$ cat src/rtl/tt_mux_pkg.sv
// Shared types and bus layout for the project-mux controller.
package tt_mux_pkg;

    localparam int unsigned IW_W   = 18;
    localparam int unsigned OW_W   = 24;
    localparam int unsigned ADDR_W = 4;
    localparam int unsigned BYTE_W = 8;

    localparam int unsigned IW_CLK_OFF   = 0;
    localparam int unsigned IW_RST_N_OFF = 1;
    localparam int unsigned IW_UI_OFF    = 2;
    localparam int unsigned IW_UIO_OFF   = 10;

    localparam int unsigned OW_UO_OFF      = 0;
    localparam int unsigned OW_UIO_OUT_OFF = 8;
    localparam int unsigned OW_UIO_OE_OFF  = 16;

    localparam logic [ADDR_W-1:0] ADDR_NONE = 4'hF;

    typedef enum logic [1:0] {
        ST_IDLE,
        ST_DRAIN,
        ST_ARM,
        ST_RUN
    } state_e;

endpackage

$ cat src/rtl/tt_mux_ow_sel.sv
// Selects one project's output slice and registers it; zero when not enabled.
module tt_mux_ow_sel
    import tt_mux_pkg::*;
#(
    parameter int unsigned NPROJ = 8
) (
    input  logic                   clk,
    input  logic                   rst_n,
    input  logic                   en,
    input  logic [ADDR_W-1:0]      sel,
    input  logic [OW_W*NPROJ-1:0]  ow_all,
    output logic [BYTE_W-1:0]      uo_out,
    output logic [BYTE_W-1:0]      uio_out,
    output logic [BYTE_W-1:0]      uio_oe
);

    logic [OW_W-1:0] out_q, out_d;

    always_comb begin
        out_d = '0;
        if (en) begin
            for (int k = 0; k < int'(NPROJ); k++) begin
                if (sel == ADDR_W'(k)) out_d = ow_all[k*OW_W +: OW_W];
            end
        end
    end

    always_ff @(posedge clk) begin
        if (!rst_n) out_q <= '0;
        else        out_q <= out_d;
    end

    assign uo_out  = out_q[OW_UO_OFF      +: BYTE_W];
    assign uio_out = out_q[OW_UIO_OUT_OFF +: BYTE_W];
    assign uio_oe  = out_q[OW_UIO_OE_OFF  +: BYTE_W];

endmodule

$ cat src/rtl/tt_mux_ctrl.sv
// Project-select controller: drains the old project, arms the new one under
// reset with a divided clock, then routes host I/O to it while running.
module tt_mux_ctrl
    import tt_mux_pkg::*;
#(
    parameter int unsigned NPROJ      = 8,
    parameter int unsigned RST_CYCLES = 4
) (
    input  logic                   clk,
    input  logic                   rst_n,
    input  logic                   sel_valid,
    input  logic [ADDR_W-1:0]      sel_addr,
    output logic                   sel_ready,
    input  logic [BYTE_W-1:0]      host_ui_in,
    input  logic [BYTE_W-1:0]      host_uio_in,
    input  logic                   host_proj_rst_n,
    output logic [NPROJ-1:0]       ena,
    output logic [IW_W-1:0]        iw,
    input  logic [OW_W*NPROJ-1:0]  ow_all,
    output logic [BYTE_W-1:0]      uo_out,
    output logic [BYTE_W-1:0]      uio_out,
    output logic [BYTE_W-1:0]      uio_oe,
    output logic [ADDR_W-1:0]      active_addr,
    output logic                   busy
);

    localparam int unsigned CNT_W = 4;

    state_e              state_q, state_d;
    logic [ADDR_W-1:0]   pending_q, pending_d;
    logic [1:0]          drain_cnt_q, drain_cnt_d;
    logic [CNT_W-1:0]    edge_cnt_q, edge_cnt_d;
    logic                clk_ph_q, clk_ph_d;
    logic [NPROJ-1:0]    ena_q, ena_d;
    logic [IW_W-1:0]     iw_q, iw_d;
    logic [ADDR_W-1:0]   active_q, active_d;
    logic                busy_q, busy_d;
    logic                sel_ready_q, sel_ready_d;
    logic                accept_c;
    logic                run_next_c;

    function automatic logic [NPROJ-1:0] onehot(input logic [ADDR_W-1:0] a);
        logic [NPROJ-1:0] res;
        res = '0;
        for (int k = 0; k < int'(NPROJ); k++) begin
            if (a == ADDR_W'(k)) res[k] = 1'b1;
        end
        return res;
    endfunction

    // Next state and the registered output values for the coming cycle.
    always_comb begin
        state_d     = state_q;
        pending_d   = pending_q;
        drain_cnt_d = drain_cnt_q;
        edge_cnt_d  = edge_cnt_q;
        clk_ph_d    = 1'b0;
        ena_d       = '0;
        iw_d        = '0;
        active_d    = ADDR_NONE;
        busy_d      = 1'b0;
        sel_ready_d = 1'b0;
        accept_c    = sel_valid && sel_ready_q;

        if (accept_c) pending_d = sel_addr;

        case (state_q)
            ST_IDLE: begin
                if (accept_c && (32'(sel_addr) < NPROJ)) begin
                    state_d    = ST_ARM;
                    edge_cnt_d = '0;
                end
            end
            ST_RUN: begin
                if (accept_c) begin
                    state_d     = ST_DRAIN;
                    drain_cnt_d = '0;
                end
            end
            ST_DRAIN: begin
                drain_cnt_d = drain_cnt_q + 2'd1;
                if (drain_cnt_q == 2'd2) begin
                    state_d     = (32'(pending_q) < NPROJ) ? ST_ARM : ST_IDLE;
                    drain_cnt_d = '0;
                    edge_cnt_d  = '0;
                end
            end
            ST_ARM: begin
                // Rising edge happens in cycles where the divided clock is high.
                if (clk_ph_q) begin
                    edge_cnt_d = edge_cnt_q + CNT_W'(1);
                    if (edge_cnt_q == CNT_W'(RST_CYCLES - 1)) state_d = ST_RUN;
                end
            end
            default: state_d = ST_IDLE;
        endcase

        case (state_d)
            ST_ARM: begin
                clk_ph_d = (state_q == ST_ARM) ? ~clk_ph_q : 1'b1;
                ena_d    = onehot(pending_d);
                busy_d   = 1'b1;
            end
            ST_RUN: begin
                clk_ph_d    = ~clk_ph_q;
                ena_d       = ena_q;
                active_d    = pending_d;
                sel_ready_d = 1'b1;
            end
            ST_DRAIN: begin
                ena_d  = (drain_cnt_d == 2'd2) ? '0 : ena_q;
                busy_d = 1'b1;
            end
            default: sel_ready_d = 1'b1;
        endcase

        iw_d[IW_CLK_OFF] = clk_ph_d;
        if (state_d == ST_RUN) begin
            iw_d[IW_RST_N_OFF]           = host_proj_rst_n;
            iw_d[IW_UI_OFF  +: BYTE_W]   = host_ui_in;
            iw_d[IW_UIO_OFF +: BYTE_W]   = host_uio_in;
        end

        run_next_c = (state_d == ST_RUN);
    end

    always_ff @(posedge clk) begin
        if (!rst_n) begin
            state_q     <= ST_IDLE;
            pending_q   <= '0;
            drain_cnt_q <= '0;
            edge_cnt_q  <= '0;
            clk_ph_q    <= 1'b0;
            ena_q       <= '0;
            iw_q        <= '0;
            active_q    <= ADDR_NONE;
            busy_q      <= 1'b0;
            sel_ready_q <= 1'b1;
        end else begin
            state_q     <= state_d;
            pending_q   <= pending_d;
            drain_cnt_q <= drain_cnt_d;
            edge_cnt_q  <= edge_cnt_d;
            clk_ph_q    <= clk_ph_d;
            ena_q       <= ena_d;
            iw_q        <= iw_d;
            active_q    <= active_d;
            busy_q      <= busy_d;
            sel_ready_q <= sel_ready_d;
        end
    end

    tt_mux_ow_sel #(.NPROJ(NPROJ)) u_ow_sel (
        .clk     (clk),
        .rst_n   (rst_n),
        .en      (run_next_c),
        .sel     (pending_q),
        .ow_all  (ow_all),
        .uo_out  (uo_out),
        .uio_out (uio_out),
        .uio_oe  (uio_oe)
    );

    assign sel_ready   = sel_ready_q;
    assign ena         = ena_q;
    assign iw          = iw_q;
    assign active_addr = active_q;
    assign busy        = busy_q;

endmodule

$ cat config.mk
export PLATFORM = ihp-sg13g2
export DESIGN_NAME = tt_mux_ctrl
export DESIGN_NICKNAME = d
export VERILOG_FILES = /design/src/rtl/tt_mux_pkg.sv /design/src/rtl/tt_mux_ow_sel.sv /design/src/rtl/tt_mux_ctrl.sv
export SDC_FILE = /design/constraint.sdc
export NUM_CORES = 1
export LEC_CHECK = 0
export ABC_AREA = 1
export BUFFER_PORTS_ARGS = -buffer_cell sg13g2_buf_2
export CAP_MARGIN = 15
export CELL_PAD_IN_SITES_DETAIL_PLACEMENT = 0
export CELL_PAD_IN_SITES_GLOBAL_PLACEMENT = 1
export CORE_MARGIN = 20
export CORE_UTILIZATION = 35
export DETAILED_ROUTE_END_ITERATION = 10
export PLACE_DENSITY_LB_ADDON = 0.1
export SLEW_MARGIN = 10
export SYNTH_ARGS = -nofsm -noshare
export SYNTH_HDL_FRONTEND = slang
export SYNTH_SLANG_ARGS = --single-unit
$ cat constraint.sdc
create_clock -name clk -period 2.4 [get_ports clk]
set_input_delay 0.36 -clock clk [delete_from_list [all_inputs] [get_ports clk]]
set_output_delay 0.36 -clock clk [all_outputs]
set_load 0.02 [all_outputs]
==> results_dict.tcl, run 1 <==
set metrics [dict create \
    yosys.area_share.simple 0.2811 \
    drtAntennaViolNets 0 \
    chipWidth_um 181.2 \
    hold_viol 0 \
    synth_area_um2 6980 \
    detailed_place_hpwl_um 21250 \
    metal2Wirelength_um 13070 \
    synth-xor-area-share 0.004160 \
    wl_metal4_um 584 \
    slew_viol_final 0 \
    fmax_ghz 0.6638 \
    cts-buffers-inserted 17 \
    drt_wl_total_um 24890 \
    worstPathArrival_ns 1.67 \
    cts-root-buf "buf_8" \
    final_cell_area_um2 10660 \
    nFillCells 1144 \
    highest_layer "Metal4" \
    area_delta_synth_final_pct 52.72 \
    fin_worst_hold_slack_ns 0.2295 \
    clk_latency_ns 0.29 \
    cp_max_fo 8 \
    synth_comb_area_leader "simple AND/OR/NAND/NOR gates" \
    reg2reg_depth 8 \
    portBuffers 271 \
    cts_hold_buf 0 \
    p_leak_nw 589.6 \
    grt_pass1_wl_um 35470 \
    synth_top_area_frac 0.4774 \
    synth_cell_type_count 32 \
    num_rows 36 \
    yosysTopAreaCell "dfrbpq_1" \
    synth-compound-area-share 0.1597 \
    tns_ns 0 \
    power.total_mw 3.321 \
    power_density_nw_per_um2 311.6 \
    hold_depth 2 \
    yosys-mux-area-fraction 0 \
    postSynthAreaPerCell_um2 15.04 \
    setup_viol 0 \
    route.metal3.wl_um 11230 \
    clock_path_buffers 2 \
    htreeDepth 4 \
    seqCellArea_um2 3331 \
    die-area_um2 32840 \
    yosys-top-cells-count "85 x nand2_1, 68 x dfrbpq_1, 47 x a22oi_1, 32 x inv_1, 31 x a21oi_1" \
    clk_pin_slew_ns 0.03 \
    syn_inst 464 \
    skew_ns 0.008072 \
    postCtsSetupBuffers 0 \
    antenna_found_initial 0 \
    drt_iter0_drc 215 \
    startpoint_type "register" \
    avgRoutedWirePerCell_um 29.74 \
    ys_seq_area_frac 0.4774 \
    criticalPathCategory "register to register" \
    synth-seq-cells 68 \
    tapCellCount 0 \
    worstMarginPinSlew_ns 0.3755 \
    chipHeight_um 181.2 \
    grt_overflow 0 \
    drcViolationCount 0 \
    ctsResizeCount 0 \
    ys_warn_count 1 \
    status "finished with violations" \
    grt_start_max_net_pins 17 \
    placed_cell_area_um2 9845 \
    cp.required_ns 2.56 \
    clock-sinks 68 \
    hold_class "input port to register" \
    utilization 0.5570 \
    ir_worst_vdd_mv 7.258 \
    firstDrtPassIters 4 \
    vias_per_cell 5.241 \
    synthFlopType "dfrbpq_1" \
    antenna_cells 0 \
    fanout_violations 1 \
    synth_area_leaders "dfrbpq_1 48%, nand2_1 8.8%, a22oi_1 7.3%, a21oi_1 4.0%, nor2b_2 3.1%" \
    rsz0062_at_grt "false" \
    first_global_vias 4534 \
    final_nets 1043 \
    drive_gt1_frac 0.3978 \
    vias 4387 \
    min_period_over_period 0.6277 \
    grt_util_all_layers 0.09938 \
    period_minus_slack_ns 1.507 \
    initial_utilization 0.3647 \
    pin_count 272 \
    violations "max-fanout violations" \
    drv_cap 0 \
    multi_input_area_um2 3106 \
    cts_tree "done" \
    relSlewSlack 0.8503 \
    gp_congestion 0.6618 \
    critPathCaptureType "register" \
    yosysMostFrequentCell "nand2_1" \
    core_area_um2 19140 \
]
-- metrics by stage --
stage | instances | worst slack [ns]
floorplan | 531 | 1.242
global placement | 808 | 0.8327
global route | 837 | 0.7001
CTS | 837 | 0.8705
detailed placement | 808 | 0.7527
finish | 837 | 0.8935
-- layer usage --
| layer | GRT usage | vias up |
|---|---|---|
| Metal1 | - | 2315 |
| Metal2 | 0.2473 | 1983 |
| Metal3 | 0.1590 | 89 |
| Metal4 | 0.001090 | 0 |
| Metal5 | 0 | - |
-- final timing paths --
kind	to	from	slack, ns
setup / recovery	u_ow_sel.out_q[23]	pending_q[3]	0.89
hold / removal	iw[12]	host_uio_in[2]	0.23
setup reg to reg	u_ow_sel.out_q[23]	pending_q[3]	0.89
hold reg to reg	ena[0]	ena[0]	0.31
-- layout make-up --
| cell class | instances | share of cell area |
|---|---|---|
| inverter | 38 | 0.02077 |
| tie | 68 | 0.04630 |
| clock inverter | 12 | 0.006128 |
| sequential | 68 | 0.3125 |
| timing repair buffer | 303 | 0.2526 |
| multi-input combinational | 331 | 0.2914 |
| clock buffer | 17 | 0.07030 |
-- placed cells by master (no fill, tap or decap), types with 5 or more instances in the layout --
cell type	Yosys	routed
buf_2	14	272
nand2_1	85	85
dfrbpq_1	68	68
tiehi	1	68
a22oi_1	47	47
inv_1	32	44
a21oi_1	31	31
buf_1	8	31
nor2_1	29	29
nand3_1	18	18
nand4_1	18	18
nor2b_2	17	17
and2_1	17	17
buf_16	2	16
o21ai_1	15	15
nor2_2	13	13
a221oi_1	11	11
nor3_1	9	9
nor2b_1	7	7
nand2_2	6	6
inv_2	5	5
-- where the power goes --
part | switching [mW] | internal, mW
combinational | 0.173 | 0.163
sequential | 0.00671 | 1.54
clock | 0.428 | 1.01
-- state kept, by name, indices dropped and copies added, names as in the netlist --
register / cells
active_addr: 4
busy: 1
drain_cnt_q: 2
edge_cnt_q: 4
ena: 8
iw: 18
pending_q: 4
sel_ready: 1
state_q: 2
u_ow_sel.out_q: 24
-- cells by family after synthesis --
| logic type | count (synthesis) |
|---|---|
| buffers and inverters | 64 |
| XOR/XNOR | 2 |
| other | 1 |
| AND/OR/NAND/NOR | 223 |
| AO/OA/AOI/OAI | 106 |
| flip-flops | 68 |
-- worst max-delay path, cell delays in order, from the launching register on --
cell,delay [ns]
dfrbpq_1,0.19
inv_2,0.06
nand2_1,0.15
nor3_1,0.32
buf_1,0.20
buf_1,0.21
a22oi_1,0.09
and2_1,0.09
a21oi_1,0.06
(Power assumes the default switching activity.)
==> run 2, diff against run 1 <==
- CORE_UTILIZATION: 35 -> 33
- clock period: 2.4 -> 1.5 ns (I/O delays scaled with it)
==> run 2 against run 1 <==
Net effect: the run still ends with max-fanout violations unresolved; sequential share of layout area is 0.40 points lower; non-clock buffer count is 10 higher; clock skew is 0.0017 ns lower; critical endpoint is now u_ow_sel.out_q[0].
==> results_dict.tcl, run 2 (synthesized netlist as in run 1, its figures left out) <==
set metrics [dict create \
    status "finished with violations" \
    violations "max-fanout violations" \
    metal4_usage 0.006715 \
    die-area_um2 34390 \
    critPathCaptureType "register" \
    drt_wl_total_um 25780 \
    cts_tree "done" \
    clk_latency_ns 0.29 \
    timing.final.ws_setup_ns 0.2033 \
    num_rows 37 \
    ctsResizeCount 0 \
    grt_overflow 0 \
    grt_pass1_wl_um 36450 \
    p_switching_mw 0.9639 \
    cts_hold_buf 0 \
    area_delta_synth_final_pct 54.69 \
    firstDrtPassIters 4 \
    clock_path_buffers 2 \
    largest_reg_flops 24 \
    intPower_mw 4.348 \
    criticalPathCategory "register to register" \
    antenna_cells 0 \
    slew_viol_final 0 \
    place_ws_ns 0.1973 \
    vias_per_cell 5.308 \
    use_metal3 0.1561 \
    final_cells 847 \
    ir_worst_vdd_mv 4.562 \
    cp_max_fo 8 \
    fanout_violations 1 \
    vias 4496 \
    cts-root-buf "buf_8" \
    min_period_over_period 0.8645 \
    fmax_ghz 0.7712 \
    drtAntennaViolNets 0 \
    antenna_found_initial 0 \
    pin_count 272 \
    cts-buffers-inserted 17 \
    utilization 0.5326 \
    top_usage_layer "Metal2" \
    p_leak_nw 653.8 \
    drv_cap 0 \
    final_common_cell "buf_2" \
    grtUsagemetal2 0.2453 \
    setup_viol 0 \
    rsz0062_at_grt "false" \
    pwr-share-clk 0.432 \
    first_global_vias 4629 \
    drcViolationCount 0 \
    initial_utilization 0.3443 \
    fin_worst_hold_slack_ns 0.09585 \
    core_area_um2 20270 \
    hold_viol 0 \
    chipHeight_um 185.4 \
    startpoint_type "register" \
    clk_pin_slew_ns 0.03 \
    avgRoutedWirePerCell_um 30.43 \
    portBuffers 271 \
    gp_congestion 0.5561 \
    tapCellCount 0 \
    worstMarginPinSlew_ns 0.3378 \
    placed_cell_area_um2 9983 \
    final_nets 1053 \
    skew_ns 0.006323 \
    p_comb_frac 0.103 \
    cp.required_ns 1.67 \
    p_sw_frac 0.1814 \
    power.total_mw 5.313 \
    layout_common_cells "281 x buf_2, 85 x nand2_1, 68 x dfrbpq_1, 68 x tiehi, 47 x a22oi_1" \
    postCtsSetupBuffers 0 \
    placed_cells 818 \
    chipWidth_um 185.4 \
    power_frac_seq 0.466 \
    drt_iter0_drc 244 \
    drive_gt1_frac 0.4073 \
    detailed_place_hpwl_um 22150 \
    relSlewSlack 0.8653 \
    final_cell_area_um2 10800 \
    hold_class "input port to register" \
    power_density_nw_per_um2 492.0 \
    period_minus_slack_ns 1.297 \
    grt_util_all_layers 0.09933 \
    worstPathArrival_ns 1.46 \
    htreeDepth 4 \
    tns_ns 0 \
    grt_start_max_net_pins 17 \
    largest_register "u_ow_sel.out_q" \
    clock-sinks 68 \
]
## run 2: final cells by class
type	instances	area (µm²)
multi-input combinational	331	3106
sequential	68	3331
clock buffer	17	749.3
tie	68	493.5
fill	1226	9477
inverter	38	221.4
timing repair buffer	313	2830
clock inverter	12	65.32
## run 2: power by group through the flow
stage | clock, mW | sequential [mW] | combinational (mW)
2_1_floorplan | 0 | 2.50 | 0.254
3_3_place_gp | 0 | 2.49 | 0.533
3_5_place_dp | 0 | 2.49 | 0.538
4_1_cts | 2.34 | 2.47 | 0.541
5_1_grt | 2.42 | 2.47 | 0.602
6_report | 2.29 | 2.47 | 0.545
## run 2: worst max-delay path, stage by stage (launching register included)
cell and delay (ns):
dfrbpq_1 0.22, inv_1 0.08, nand2_1 0.09, nor2_1 0.27, buf_2 0.22, a22oi_1 0.07
and2_1 0.10, and3_1 0.08, nor2_1 0.05
## run 2: final timing paths
kind             startpoint                end  slack, ns  cells past startpoint
min          host_uio_in[5]             iw[15]        0.1                      2
max            pending_q[0]  u_ow_sel.out_q[0]       0.20                      8
max reg2reg    pending_q[0]  u_ow_sel.out_q[0]       0.20                      8
min reg2reg          ena[7]             ena[7]       0.31                      2
## run 2: routing by layer
layer   vias up  routed length [µm]
Metal1     2336                   -
Metal4        2                1081
Metal2     2013               13310
Metal5        -                   4
Metal3      145               11380
